**config.mk**
```make
export PLATFORM = asap7
export DESIGN_NAME = stack_arbiter
export DESIGN_NICKNAME = d
export VERILOG_FILES = /design/src/rtl/stack_arbiter_pkg.sv /design/src/rtl/rr_arbiter.sv /design/src/rtl/stack_arbiter.sv
export SDC_FILE = /design/constraint.sdc
export NUM_CORES = 1
export LEC_CHECK = 0
export BUFFER_PORTS_ARGS = -buffer_cell BUFx2_ASAP7_75t_R
export CAP_MARGIN = 20
export CORE_MARGIN = 2
export CORE_UTILIZATION = 52
export CORNER = TC
export CTS_BUF_LIST = BUFx2_ASAP7_75t_R BUFx4_ASAP7_75t_R BUFx8_ASAP7_75t_R
export DETAILED_ROUTE_END_ITERATION = 6
export GPL_ROUTABILITY_DRIVEN = 0
export PLACE_DENSITY = 0.91
export SLEW_MARGIN = 20
export SYNTH_ARGS = -nofsm -noshare
export SYNTH_HDL_FRONTEND = slang
export SYNTH_SLANG_ARGS = --single-unit
```
**constraint.sdc**
```tcl
# times in ps, capacitances in fF
create_clock -name clk -period 320 [get_ports clk]
set_input_delay 32 -clock clk [delete_from_list [all_inputs] [get_ports clk]]
set_output_delay 32 -clock clk [all_outputs]
set_load 0.5 [all_outputs]
```
**src/rtl/stack_arbiter_pkg.sv**
```systemverilog
// Shared types for the stack arbiter: sequencer states and request op codes.
package stack_arbiter_pkg;

  typedef enum logic [1:0] {
    ST_IDLE  = 2'b00,
    ST_ISSUE = 2'b01,
    ST_RESP  = 2'b10
  } state_e;

  typedef enum logic {
    OP_PUSH = 1'b0,
    OP_POP  = 1'b1
  } op_e;

endpackage

```
**src/rtl/rr_arbiter.sv**
```systemverilog
// Round-robin arbiter: picks the first active request at or after a rotating
// pointer; the pointer moves past the winner when the grant is consumed.
module rr_arbiter #(
  parameter int unsigned N_REQ = 2
) (
  input  logic                     clk,
  input  logic                     reset_n,
  input  logic [N_REQ-1:0]         req,
  input  logic                     advance,
  output logic [$clog2(N_REQ)-1:0] gnt_id,
  output logic                     gnt_valid
);

  localparam int unsigned IDW = $clog2(N_REQ);

  logic [IDW-1:0] r_ptr;
  logic [IDW:0]   w_cand;
  logic [IDW-1:0] w_ptr_next;

  // Scan N_REQ slots starting at the pointer, wrapping modulo N_REQ.
  always_comb begin
    gnt_id    = '0;
    gnt_valid = 1'b0;
    w_cand    = '0;
    for (int unsigned i = 0; i < N_REQ; i++) begin
      w_cand = (IDW+1)'(r_ptr) + (IDW+1)'(i);
      if (w_cand >= (IDW+1)'(N_REQ)) begin
        w_cand = w_cand - (IDW+1)'(N_REQ);
      end
      if (!gnt_valid && req[w_cand[IDW-1:0]]) begin
        gnt_valid = 1'b1;
        gnt_id    = w_cand[IDW-1:0];
      end
    end
  end

  assign w_ptr_next = (gnt_id == IDW'(N_REQ - 1)) ? '0 : gnt_id + IDW'(1);

  always_ff @(posedge clk or negedge reset_n) begin
    if (!reset_n) begin
      r_ptr <= '0;
    end else if (advance && gnt_valid) begin
      r_ptr <= w_ptr_next;
    end
  end

endmodule

```
**src/rtl/stack_arbiter.sv**
```systemverilog
// Shares one LIFO stack between N_REQ requesters through a round-robin
// IDLE -> ISSUE -> RESP sequencer that never pushes on full or pops on empty.
module stack_arbiter
  import stack_arbiter_pkg::*;
#(
  parameter int unsigned DATA_SIZE      = 8,
  parameter int unsigned ADDR_SPACE_EXP = 4,
  parameter int unsigned N_REQ          = 2
) (
  input  logic                       clk,
  input  logic                       reset_n,
  input  logic [N_REQ-1:0]           req_valid,
  input  logic [N_REQ-1:0]           req_op,
  input  logic [N_REQ*DATA_SIZE-1:0] req_wdata,
  output logic [N_REQ-1:0]           req_done,
  output logic                       req_err,
  output logic [DATA_SIZE-1:0]       rsp_data,
  output logic [$clog2(N_REQ)-1:0]   grant_id,
  output logic                       busy,
  output logic [ADDR_SPACE_EXP:0]    level,
  output logic                       stk_push,
  output logic                       stk_pop,
  output logic [DATA_SIZE-1:0]       stk_push_data,
  input  logic [DATA_SIZE-1:0]       stk_pop_data,
  input  logic                       stk_empty,
  input  logic                       stk_full
);

  localparam int unsigned IDW   = $clog2(N_REQ);
  localparam int unsigned LVLW  = ADDR_SPACE_EXP + 1;
  localparam logic [LVLW-1:0] DEPTH = LVLW'(2 ** ADDR_SPACE_EXP);

  state_e                r_state;
  state_e                w_next;
  logic [IDW-1:0]        r_grant_id;
  op_e                   r_op;
  logic [DATA_SIZE-1:0]  r_wdata;
  logic                  r_err;
  logic [LVLW-1:0]       r_level;
  logic [DATA_SIZE-1:0]  r_rsp_data;
  logic [IDW-1:0]        w_gnt_id;
  logic                  w_gnt_valid;
  logic                  w_advance;

  rr_arbiter #(
    .N_REQ (N_REQ)
  ) u_rr (
    .clk       (clk),
    .reset_n   (reset_n),
    .req       (req_valid),
    .advance   (w_advance),
    .gnt_id    (w_gnt_id),
    .gnt_valid (w_gnt_valid)
  );

  always_ff @(posedge clk or negedge reset_n) begin
    if (!reset_n) begin
      r_state <= ST_IDLE;
    end else begin
      r_state <= w_next;
    end
  end

  // Strobes and done are decoded from the state so a reset drops them at once.
  always_comb begin
    w_next    = r_state;
    w_advance = 1'b0;
    stk_push  = 1'b0;
    stk_pop   = 1'b0;
    req_done  = '0;
    req_err   = 1'b0;
    case (r_state)
      ST_IDLE: begin
        if (w_gnt_valid) begin
          w_advance = 1'b1;
          w_next    = ST_ISSUE;
        end
      end
      ST_ISSUE: begin
        w_next = ST_RESP;
        if (r_op == OP_PUSH) begin
          stk_push = !stk_full;
        end else begin
          stk_pop  = !stk_empty;
        end
      end
      ST_RESP: begin
        w_next               = ST_IDLE;
        req_done[r_grant_id] = 1'b1;
        req_err              = r_err;
      end
      default: w_next = ST_IDLE;
    endcase
  end

  // Request latch, error flag, popped data and saturating occupancy count.
  always_ff @(posedge clk or negedge reset_n) begin
    if (!reset_n) begin
      r_grant_id <= '0;
      r_op       <= OP_PUSH;
      r_wdata    <= '0;
      r_err      <= 1'b0;
      r_level    <= '0;
      r_rsp_data <= '0;
    end else begin
      if (r_state == ST_IDLE && w_gnt_valid) begin
        r_grant_id <= w_gnt_id;
        r_op       <= op_e'(req_op[w_gnt_id]);
        r_wdata    <= req_wdata[int'(w_gnt_id) * int'(DATA_SIZE) +: DATA_SIZE];
      end
      if (r_state == ST_ISSUE) begin
        r_err <= !(stk_push || stk_pop);
        if (stk_pop) begin
          r_rsp_data <= stk_pop_data;
        end
        if (stk_push && r_level != DEPTH) begin
          r_level <= r_level + LVLW'(1);
        end else if (stk_pop && r_level != '0) begin
          r_level <= r_level - LVLW'(1);
        end
      end
    end
  end

  assign grant_id      = r_grant_id;
  assign busy          = (r_state != ST_IDLE);
  assign level         = r_level;
  assign rsp_data      = r_rsp_data;
  assign stk_push_data = r_wdata;

endmodule

```
* Word level (Yosys, flattened, before mapping)
Index checks and enable logic that the tools add are counted.
** Storage, ports and cells
- Output and inout port bits :: 28
- Memory bits (writable) :: 0
- Memory bits (read-only) :: 0
- Register bits :: 27
- Latch bits :: 0
- Word-level logic and storage cells :: 70
- Memories :: 0
** Operators by class
- Bitwise gates (word level) :: 0
- Shift operators :: 1
- $mul :: 0
- $add $sub $neg :: 6
- Reductions and logical operators :: 17
- Eq/ne operators :: 4
- Divide/modulo/power cells :: 0
- $lt $le $gt $ge :: 7
- Multiplexer cells :: 27
** Operator list (count)
- $mux W1 :: 21
- $shiftx A16 B5 Y8 :: 1
- $mux W5 :: 2
- $lt A1 B2 Y1 const B :: 4
- $logic_and A1 B1 Y1 :: 6
- $add A5 B1 Y5 const B :: 1
- $ne A5 B5 Y1 const B :: 1
- $reduce_bool A5 Y1 :: 1
- $sub A5 B1 Y5 const B :: 1
- $logic_not A1 Y1 :: 4
- $mux W2 :: 2
- $pmux W2 S2 :: 1
- $reduce_and A2 Y1 :: 2
- $reduce_bool A2 Y1 :: 2
- $add A1 B1 Y2 const B :: 1
- $eq A2 B1 Y1 const B :: 1
- $eq A2 B2 Y1 const B :: 1
- $ge A1 B2 Y1 const B :: 1
- $ge A2 B2 Y1 const B :: 1
- $logic_not A2 Y1 :: 1
- $ne A2 B1 Y1 const B :: 1
- $sub A1 B1 Y1 const B :: 2
- $add A1 B1 Y1 const B :: 1
- $demux W1 S1 :: 1
- 2 further kinds :: 2

* Longest topological paths before layout
Gate-level depths: netlist (run 1).
- Depth in word-level cells :: 11
- Depth in mapped cells :: 6
- Gate-level depth less buffers :: 5

* Cells and area by module
A second synthesis (run 1) with hierarchy kept.
** Unflattened totals
- Cell total of the unflattened synthesis :: 170
- Area, all modules :: 22.307 um2
** Modules (own cells, without submodules)
- stack_arbiter :: cells an instance 162, area each 21.345 um2, times used 1
- rr_arbiter :: cells an instance 8, area each 0.962 um2, times used 1

* Worst setup path before layout (run 1)
Ideal clock, no wire load.
- Path type :: register to register
- Start point :: register r_level[0] (netlist: level[0])
- End point :: register r_level[1] (netlist: level[1])
- Cell stages (with the launch flop) :: 6
- Library setup time :: 18.8 ps
- Setup slack :: 40.0 ps
- Buffers on the path :: 0
- Period minus slack after synthesis :: 280.0 ps
- Data required time :: 301.2 ps
- Arrival time :: 261.2 ps
- Cells stage by stage :: DFFASRHQNx1 > AND4x2 > OA211x2 > OR4x2 > OR3x1 > XNOR2x2
** Between the ends
- Cells in the longest elaborated chain, start to end :: 4
** RTL lines
- from (decl) :: line stack_arbiter.sv:39 : logic [LVLW-1:0] r_level;
- from (signal assigned) :: line stack_arbiter.sv:117 : r_level <= r_level + LVLW'(1);
- from (signal assigned) :: line stack_arbiter.sv:119 : r_level <= r_level - LVLW'(1);
- branches (longest 4 deep; another with $sub A5 B1 Y5)
Parallel ways; which one is timed is not known. The select of a mux whose other input is x is not followed.
A chain may end at the register's enable or synchronous reset.

* Final worst setup path (run 1)
- Start point :: register r_op
- End point :: output stk_pop
** Between the ends
- Cells in the longest elaborated chain, start to end :: 2
** RTL lines
- from (decl) :: line stack_arbiter.sv:36 : op_e r_op;
- from (signal assigned) :: line stack_arbiter.sv:108 : r_op <= op_e'(req_op[w_gnt_id]);
- $mux W1 :: line stack_arbiter.sv:81 : if (r_op == OP_PUSH) begin
- $mux W1 :: line stack_arbiter.sv:72 : case (r_state)
- to (decl) :: line stack_arbiter.sv:22 : output logic stk_pop,
No other way between the ends.

==> results.py, run 1 <==
metrics = {
    "yosys": {
        "syn_area_um2": 20.35,
        "synth_seq_cells": 27,
        "netlist_instances": 144,
        "syn-mean-instance-area_um2": 0.1413,
        "yosysWarningCount": 1,
        "yosysSeqAreaShare_pct": 50.29,
        "yosysTopAreaCellShare_pct": 50.29,
        "number_of_distinct_library_cells_after_synthesis": 24,
        "netlist_top_cells_area": "DFFASRHQNx1_ASAP7_75t_R (50%), NOR2x1_ASAP7_75t_R (8.2%), AO221x1_ASAP7_75t_R (6.4%)",
        "synth_area_leader_cell": "DFFASRHQNx1_ASAP7_75t_R",
    },
    "timing": {
        "timing.clock.skew_ps": 4.916,
        "max_slew.worst_pin.slew_ps": 117.5,
        "hold_ws_ps": 4.186,
        "setup_violations": 0,
        "layout_setup_ws_ps": 26.58,
        "grt_setup_unrepaired": "no",
        "max_freq_mhz": 3408,
        "drv_slew": 0,
        "final.setup.tns_ps": 0,
        "slew-limit-headroom_pct": 63.28,
        "hold_viol": 0,
        "min_period_ps": 293.4,
        "min_period_over_period_pct": 91.69,
    },
    "floorplan": {
        "die-height_um": 10.26,
        "die_width_um": 10.26,
        "floorplan.core_area_um2": 36.57,
        "fp-row-count": 22,
        "start_util_pct": 55.66,
        "design.die.area_um2": 105.2,
        "pin_count": 60,
    },
    "clock_network": {
        "cts_resized": 0,
        "tritoncts": "built",
        "cts_num_sinks": 27,
        "htreeDepth": 1,
        "cts_hold_buffers": 27,
        "clk_latency_ps": 52,
        "cts.clk_slew.worst_paths_ps": 46,
        "cts-root-buf": "BUFx2_ASAP7_75t_R",
        "count_of_buffers_added_by_post_cts_timing_repair_for_setup": 0,
        "cts_inserted_buffers": 3,
        "cts_buffer_depth": 2,
    },
    "worst_setup_path": {
        "crit_path_top_delay_cell": "DFFASRHQNx1_ASAP7_75t_R",
        "crit_path_start_kind": "flop",
        "worstSetupPathType": "flop to output port",
        "cell_class_contributing_the_biggest_share_of_worst_path_delay": "flip-flops",
        "crit_path_max_fanout": 9,
        "cp-end-kind": "output port",
        "crit_chain": "NOR2x1 > AND3x1 > BUFx2",
        "critPathBufInv": 1,
        "worstPathRequired_ps": 288,
        "timing.critical_path.arrival_ps": 261,
        "rrSetupSlack_ps": 34,
        "cpPeakStageDelay_ps": 90,
    },
    "global_routing": {
        "grt_pass1_wl_um": 837,
        "grt_busiest_layer": "M2",
        "m2_usage_pct": 13.01,
        "grt_pass1_vias": 1718,
        "grt_max_degree": 28,
        "use_m3_pct": 12.09,
        "gr-usage-all-layers_pct": 6.279,
        "globalRoutem4Util_pct": 3.752,
        "remaining_overflow_grt": 0,
    },
    "drt": {
        "drtIter0Drc": 63,
        "num_vias": 1813,
        "drtPass1Iterations": 4,
        "route.antenna.remaining_nets": 0,
        "drc": 0,
        "detail_route.wirelength_um": 526,
        "viasPerCell": 6.003,
        "final_routed_wire_length_divided_by_cell_count_um": 1.742,
    },
    "finish": {
        "layout.cells.non_filler": 302,
        "nNetsFinal": 291,
        "drive_gt1_share_pct": 43.41,
        "layout.cells.most_common": "BUFx2_ASAP7_75t_R",
        "layout-area-overhead-vs-synth_pct": 43.77,
        "most_frequent_cells_in_the_layout": "BUFx2_ASAP7_75t_R (89), INVx1_ASAP7_75t_R (29), DFFASRHQNx1_ASAP7_75t_R (27), TIEHIx1_ASAP7_75t_R (27), NOR2x1_ASAP7_75t_R (19)",
        "n_fill_cell": 174,
        "antenna_cell_count": 0,
    },
    "run_status": {
        "outcome": "complete, no violations",
    },
    "place": {
        "numPlacedInstances": 271,
        "place_worst_setup_slack_ps": 40.48,
        "hpwl_after_detailed_placement_um": 401.9,
        "place.port_buffers": 59,
    },
    "pwr": {
        "worst_supply_voltage_drop_on_vdd_mv": 6.167,
        "powerDensity_nw_per_um2": 19280,
        "totalPowerFinal_mw": 0.5642,
        "p_leak_nw": 18.64,
    },
    "hold_path": {
        "holdCritPathClass": "input pin to async pin",
    },
    "job": {
        "timing.max_cap.violations": 0,
    },
}
through the flow:
stage	util, %	cell area, um2
3_3_place_gp	73.80	26.99
4_1_cts	80.02	29.26
3_5_place_dp	73.80	26.99
5_1_grt	80.02	29.26
6_report	80.02	29.26
2_1_floorplan	-	21.49
final timing paths:
path	startpoint	to	cells past startpoint
setup / recovery	r_op	stk_pop	3
hold / removal	reset_n	stk_push_data[2]	2
setup reg to reg	level[3]	level[1]	5
hold reg to reg	grant_id	grant_id	1
max in group asynchronous	reset_n	stk_push_data[7]	2
min in group clk	stk_pop_data[3]	rsp_data[3]	3
flip-flops by register name, summed over array words and instances (netlist names):
name,cells
rsp_data,8
r_err,1
r_state,2
u_rr.r_ptr,1
level,5
stk_push_data,8
r_op,1
grant_id,1
metal layers:
metal	vias up	routed length, um
M1	681	-
M2	943	183
M3	153	234
M4	34	80
M5	2	28
M6	0	0
M7	-	0
where the power goes:
part	total [mW]	switching, mW	internal, mW
clock	0.0420	0.0306	0.0114
combinational	0.306	0.139	0.167
sequential	0.216	0.0457	0.170
logic make-up after synthesis:
kind of cell           Yosys count  share of synthesized area (%)
flip-flops                      27                          50.29
buffers and inverters           38                          9.241
AO/OA/AOI/OAI                   37                          20.92
XOR/XNOR                         2                          1.576
other                            1                         0.2149
AND/OR/NAND/NOR                 39                          17.77
Yosys cell counts:
cell type / instances
AND4x2_ASAP7_75t_R: 2
NOR2x1_ASAP7_75t_R: 19
OR4x2_ASAP7_75t_R: 1
AOI22x1_ASAP7_75t_R: 1
BUFx2_ASAP7_75t_R: 6
AND4x1_ASAP7_75t_R: 1
OA21x2_ASAP7_75t_R: 4
AOI211x1_ASAP7_75t_R: 1
OR5x1_ASAP7_75t_R: 2
XNOR2x2_ASAP7_75t_R: 2
OAI21x1_ASAP7_75t_R: 4
OR2x2_ASAP7_75t_R: 1
AND3x1_ASAP7_75t_R: 5
AO221x1_ASAP7_75t_R: 9
INVx1_ASAP7_75t_R: 29
NAND2x1_ASAP7_75t_R: 2
OR3x1_ASAP7_75t_R: 5
INVx2_ASAP7_75t_R: 3
OR5x2_ASAP7_75t_R: 1
DFFASRHQNx1_ASAP7_75t_R: 27
AOI21x1_ASAP7_75t_R: 2
TIEHIx1_ASAP7_75t_R: 1
OA211x2_ASAP7_75t_R: 4
AO21x1_ASAP7_75t_R: 12
worst reg2reg max path: stages, from the launching register on:
cell and delay [ps]:
DFFASRHQNx1_ASAP7_75t_R 84, AND4x2_ASAP7_75t_R 33, OA211x2_ASAP7_75t_R 37, OR4x2_ASAP7_75t_R 58
OR3x1_ASAP7_75t_R 35, XNOR2x2_ASAP7_75t_R 29
final cells by class:
| class | instances | area, um2 | share of cell area [%] |
|---|---|---|---|
| clock buffers | 3 | 0.2187 | 0.7474 |
| inverters | 32 | 1.443 | 4.933 |
| tie cells | 27 | 1.181 | 4.036 |
| repair buffers | 90 | 6.619 | 22.62 |
| flip-flops and latches | 27 | 10.24 | 34.98 |
| clock inverters | 1 | 0.08748 | 0.2990 |
| well taps | 44 | 1.283 | 4.385 |
| multi-input cells | 78 | 8.194 | 28.00 |
Note: power is estimated with default switching activity, not from simulation.
==> run 2, diff against run 1 <==
--- a/config.mk
+++ b/config.mk
@@ -7,6 +7,7 @@
 export LEC_CHECK = 0
 export BUFFER_PORTS_ARGS = -buffer_cell BUFx2_ASAP7_75t_R
 export CAP_MARGIN = 20
+export CORE_ASPECT_RATIO = 1.5
 export CORE_MARGIN = 2
 export CORE_UTILIZATION = 52
 export CORNER = TC
@@ -14,7 +15,6 @@
 export DETAILED_ROUTE_END_ITERATION = 6
 export GPL_ROUTABILITY_DRIVEN = 0
 export PLACE_DENSITY = 0.91
-export SLEW_MARGIN = 20
 export SYNTH_ARGS = -nofsm -noshare
 export SYNTH_HDL_FRONTEND = slang
 export SYNTH_SLANG_ARGS = --single-unit
==> results.py, run 2 (synthesized netlist as in run 1, its figures left out) <==
metrics = {
    "run_status": {
        "outcome": "complete, no violations",
    },
    "pwr": {
        "switching_share_pct": 38.18,
        "power.net_switching_mw": 0.2154,
        "internal_power_mw": 0.3487,
        "powerDensity_nw_per_um2": 19090,
        "power.share.clock_pct": 7.6,
        "p_leak_nw": 18.64,
        "p_seq_share_pct": 38.2,
        "worst_supply_voltage_drop_on_vdd_mv": 6.738,
        "logic_gate_share_of_total_power_pct": 54.3,
    },
    "timing": {
        "grt_setup_unrepaired": "no",
        "min_period_ps": 294.5,
        "slew-limit-headroom_pct": 64.15,
        "final.setup.tns_ps": 0,
        "max_slew.worst_pin.slew_ps": 114.7,
        "hold_viol": 0,
        "min_period_over_period_pct": 92.03,
        "setup_violations": 0,
        "layout_setup_ws_ps": 25.51,
        "max_freq_mhz": 3396,
        "drv_slew": 0,
        "timing.clock.skew_ps": 5.336,
    },
    "finish": {
        "layout.cells.most_common": "BUFx2_ASAP7_75t_R",
        "n_fill_cell": 179,
        "layout.cells.non_filler": 312,
        "nNetsFinal": 291,
        "drive_gt1_share_pct": 43.41,
        "layout-area-overhead-vs-synth_pct": 45.20,
        "final_standard_cell_area_without_fillers_um2": 29.55,
        "most_frequent_cells_in_the_layout": "BUFx2_ASAP7_75t_R (89), INVx1_ASAP7_75t_R (29), DFFASRHQNx1_ASAP7_75t_R (27), TIEHIx1_ASAP7_75t_R (27), NOR2x1_ASAP7_75t_R (19)",
        "antenna_cell_count": 0,
    },
    "drt": {
        "final_routed_wire_length_divided_by_cell_count_um": 1.663,
        "route.antenna.remaining_nets": 0,
        "drtIter0Drc": 42,
        "drtPass1Iterations": 4,
        "drc": 0,
        "detail_route.wirelength_um": 519,
        "num_vias": 1767,
        "viasPerCell": 5.663,
    },
    "place": {
        "dpl_cell_area_um2": 27.28,
        "place.port_buffers": 59,
        "place_worst_setup_slack_ps": 41.41,
        "hpwl_after_detailed_placement_um": 394.7,
        "numPlacedInstances": 281,
    },
    "worst_setup_path": {
        "crit_path_start_kind": "flop",
        "cp-end-kind": "output port",
        "crit_path_max_fanout": 18,
        "crit_path_top_delay_cell": "DFFASRHQNx1_ASAP7_75t_R",
        "reg2reg_depth": 5,
        "cpPeakStageDelay_ps": 90,
        "crit_chain": "NOR2x1 > AND3x1 > BUFx3 > BUFx2",
        "worstSetupPathType": "flop to output port",
        "timing.critical_path.arrival_ps": 262,
        "worstPathRequired_ps": 288,
    },
    "hold_path": {
        "holdCritPathClass": "input pin to async pin",
    },
    "global_routing": {
        "grt_pass1_vias": 1767,
        "grt_pass1_wl_um": 830,
        "grt_max_degree": 28,
        "remaining_overflow_grt": 0,
        "gr-usage-all-layers_pct": 6.051,
    },
    "floorplan": {
        "floorplan.core_area_um2": 36.61,
        "start_util_pct": 55.60,
        "fp-row-count": 27,
        "die_width_um": 9.108,
        "pin_count": 60,
        "design.die.area_um2": 106.2,
        "die-height_um": 11.66,
    },
    "clock_network": {
        "cts_buffer_depth": 2,
        "cts_resized": 0,
        "clk_latency_ps": 53,
        "cts.clk_slew.worst_paths_ps": 47,
        "cts_num_sinks": 27,
        "cts-root-buf": "BUFx2_ASAP7_75t_R",
        "htreeDepth": 1,
        "cts_inserted_buffers": 3,
        "tritoncts": "built",
    },
    "job": {
        "timing.max_cap.violations": 0,
    },
}
==> run 2: cell counts in the layout (fill, tap and decap cells not counted) <==
No cell type changed its count.
==> run 2: path summary, 6_finish.rpt <==
kind | endpoint | slack (ps) | startpoint
max | stk_pop | 26 | r_op
min in group clk | rsp_data[3] | 8 | stk_pop_data[3]
max reg2reg | level[1] | 37 | level[3]
max in group asynchronous | level[4] | 288 | reset_n
min | level[1] | 5 | reset_n
min reg2reg | grant_id | 59 | grant_id
==> run 2: area by class of cell <==
class | instances | area (um2) | area share, %
clock buffer | 3 | 0.2187 | 0.7400
tap | 54 | 1.575 | 5.328
tie | 27 | 1.181 | 3.996
inverter | 32 | 1.443 | 4.884
clock inverter | 1 | 0.08748 | 0.2960
multi-input combinational | 78 | 8.194 | 27.73
timing repair buffer | 90 | 6.619 | 22.40
sequential | 27 | 10.24 | 34.63
==> run 2: critical path, delay by kind of cell, from the launching register on <==
| kind | cells | cell delay (ps) |
|---|---|---|
| simple gates | 2 | 52 |
| buf+inv | 2 | 65 |
| flops | 1 | 90 |
==> run 2: timing repair <==
action,CTS,global route
setup buffers,0,0
hold buffers,27,0
endpoints found under the hold margin,44,0
==> run 2: metrics by stage <==
step           utilization (%)  hold WS [ps]  power (mW)
6_report                 80.72         5.273      0.5641
5_1_grt                  80.72         6.075      0.5885
4_1_cts                  80.72         6.576      0.5633
3_5_place_dp             74.51         54.84      0.4976
3_3_place_gp             74.51         54.14      0.4938
2_1_floorplan                -         10.84      0.4083
==> run 2: metal layers <==
metal | track usage, % | vias to the layer above | routed length [um]
M1 | - | 681 | -
M2 | 11.07 | 903 | 163
M3 | 12.61 | 148 | 253
M4 | 3.614 | 35 | 73
M5 | 2.157 | 0 | 28
M6 | 0 | 0 | 0
M7 | 0 | - | 0
==> run 2: power by group through the flow <==
stage | combinational, mW | clock [mW] | sequential [mW]
3_5_place_dp | 0.279 | 0 | 0.219
6_report | 0.306 | 0.0427 | 0.215
5_1_grt | 0.324 | 0.0450 | 0.219
2_1_floorplan | 0.191 | 0 | 0.217
4_1_cts | 0.306 | 0.0424 | 0.215
3_3_place_gp | 0.276 | 0 | 0.218
==> run 3, diff against run 2 <==
--- a/config.mk
+++ b/config.mk
@@ -8,7 +8,6 @@
 export BUFFER_PORTS_ARGS = -buffer_cell BUFx2_ASAP7_75t_R
 export CAP_MARGIN = 20
 export CORE_ASPECT_RATIO = 1.5
-export CORE_MARGIN = 2
 export CORE_UTILIZATION = 52
 export CORNER = TC
 export CTS_BUF_LIST = BUFx2_ASAP7_75t_R BUFx4_ASAP7_75t_R BUFx8_ASAP7_75t_R
==> results.py, run 3 (synthesized netlist as in run 1, its figures left out) <==
metrics = {
    "drt": {
        "drtPass1Iterations": 4,
        "num_vias": 1761,
        "drc": 0,
        "final_routed_wire_length_divided_by_cell_count_um": 1.490,
        "detail_route.wirelength_um": 468,
        "viasPerCell": 5.608,
        "drtIter0Drc": 47,
        "route.antenna.remaining_nets": 0,
    },
    "place": {
        "place_worst_setup_slack_ps": 40.07,
        "hpwl_after_detailed_placement_um": 346.3,
        "place.port_buffers": 59,
    },
    "timing": {
        "timing.clock.skew_ps": 5.948,
        "final.setup.tns_ps": 0,
        "grt_setup_unrepaired": "no",
        "layout_setup_ws_ps": 25.12,
        "hold_viol": 0,
        "slew-limit-headroom_pct": 63.29,
        "setup_violations": 0,
        "max_freq_mhz": 3391,
        "min_period_ps": 294.9,
        "min_period_over_period_pct": 92.15,
        "max_slew.worst_pin.slew_ps": 117.5,
        "drv_slew": 0,
    },
    "finish": {
        "layout-area-overhead-vs-synth_pct": 45.63,
        "layout.cells.most_common": "BUFx2_ASAP7_75t_R",
        "n_fill_cell": 174,
        "antenna_cell_count": 0,
        "nNetsFinal": 291,
        "drive_gt1_share_pct": 43.41,
        "postLayoutCoreUtil_pct": 77.24,
        "most_frequent_cells_in_the_layout": "BUFx2_ASAP7_75t_R (89), INVx1_ASAP7_75t_R (29), DFFASRHQNx1_ASAP7_75t_R (27), TIEHIx1_ASAP7_75t_R (27), NOR2x1_ASAP7_75t_R (19)",
    },
    "clock_network": {
        "clk_latency_ps": 53,
        "htreeDepth": 1,
        "count_of_buffers_added_by_post_cts_timing_repair_for_setup": 0,
        "cts_hold_buffers": 27,
        "cts-root-buf": "BUFx2_ASAP7_75t_R",
        "cts_num_sinks": 27,
        "cts_inserted_buffers": 3,
        "cts_buffer_depth": 2,
        "tritoncts": "built",
        "cts_resized": 0,
        "cts.clk_slew.worst_paths_ps": 51,
    },
    "floorplan": {
        "pin_count": 60,
        "design.die.area_um2": 68.68,
        "fp-row-count": 28,
        "start_util_pct": 53.04,
        "die-height_um": 9.662,
        "floorplan.core_area_um2": 38.37,
        "die_width_um": 7.108,
    },
    "worst_setup_path": {
        "cp-end-kind": "output port",
        "worstSetupPathType": "flop to output port",
        "worstPathRequired_ps": 288,
        "crit_path_start_kind": "flop",
        "crit_path_max_fanout": 9,
        "timing.critical_path.arrival_ps": 263,
    },
    "hold_path": {
        "holdCritPathClass": "input pin to async pin",
    },
    "global_routing": {
        "gr-usage-all-layers_pct": 8.690,
        "grt_pass1_vias": 1740,
        "grt_max_degree": 28,
        "remaining_overflow_grt": 0,
        "grt_pass1_wl_um": 758,
    },
    "pwr": {
        "worst_supply_voltage_drop_on_vdd_mv": 7.238,
        "p_leak_nw": 18.69,
        "powerDensity_nw_per_um2": 19070,
    },
    "job": {
        "timing.max_cap.violations": 0,
    },
    "run_status": {
        "outcome": "complete, no violations",
    },
}
run 3: cell types whose count changed in the layout (fill, tap and decap cells not counted):
cell               before  now
INVx4_ASAP7_75t_R       1    0
INVx6_ASAP7_75t_R       0    1
run 3: final cells by class:
type | instances | area, um2 | share of cell area [%]
Clock buffer | 3 | 0.2187 | 0.7378
Tie cell | 27 | 1.181 | 3.984
Timing Repair Buffer | 90 | 6.619 | 22.33
Tap cell | 56 | 1.633 | 5.509
Inverter | 32 | 1.443 | 4.870
Multi-Input combinational cell | 78 | 8.194 | 27.64
Clock inverter | 1 | 0.1166 | 0.3935
Sequential cell | 27 | 10.24 | 34.53
run 3: worst max-delay path: stages (launching register included):
cell and delay (ps):
DFFASRHQNx1_ASAP7_75t_R 91, NOR2x1_ASAP7_75t_R 25, AND3x1_ASAP7_75t_R 59, BUFx2_ASAP7_75t_R 33
run 3: per-stage QoR:
stage,instance area (um2),cells,hold WS [ps],power [mW]
floorplan,21.49,170,10.84,0.4083
global placement,27.34,283,54.97,0.4906
detailed placement,27.34,283,54.85,0.4946
CTS,29.64,314,3.783,0.5631
global route,29.64,314,2.570,0.5878
finish,29.64,314,1.083,0.5652
run 3: per-layer routing:
| layer | vias up | global-route usage [%] | routed length, um |
|---|---|---|---|
| M2 | 926 | 16.61 | 149 |
| M6 | 0 | 0 | 0 |
| M4 | 34 | 4.103 | 56 |
| M7 | - | 0 | 0 |
| M5 | 0 | 4.138 | 28 |
| M1 | 681 | - | - |
| M3 | 120 | 17.72 | 233 |
run 3: final timing paths:
| check | from | endpoint | slack [ps] | cells past startpoint |
|---|---|---|---|---|
| max in group asynchronous | reset_n | stk_push_data[3] | 287 | 2 |
| hold / removal | reset_n | rsp_data[3] | 1 | 2 |
| hold reg to reg | grant_id | grant_id | 61 | 1 |
| setup reg to reg | level[3] | level[1] | 35 | 5 |
| setup / recovery | r_op | stk_pop | 25 | 3 |
| min in group clk | stk_pop_data[3] | rsp_data[3] | 5 | 3 |
run 3: power breakdown:
group | switching, mW | leakage (nW) | internal, mW
combinational | 0.137 | 13.7 | 0.167
clock | 0.0334 | 0.358 | 0.0122
sequential | 0.0457 | 4.63 | 0.170
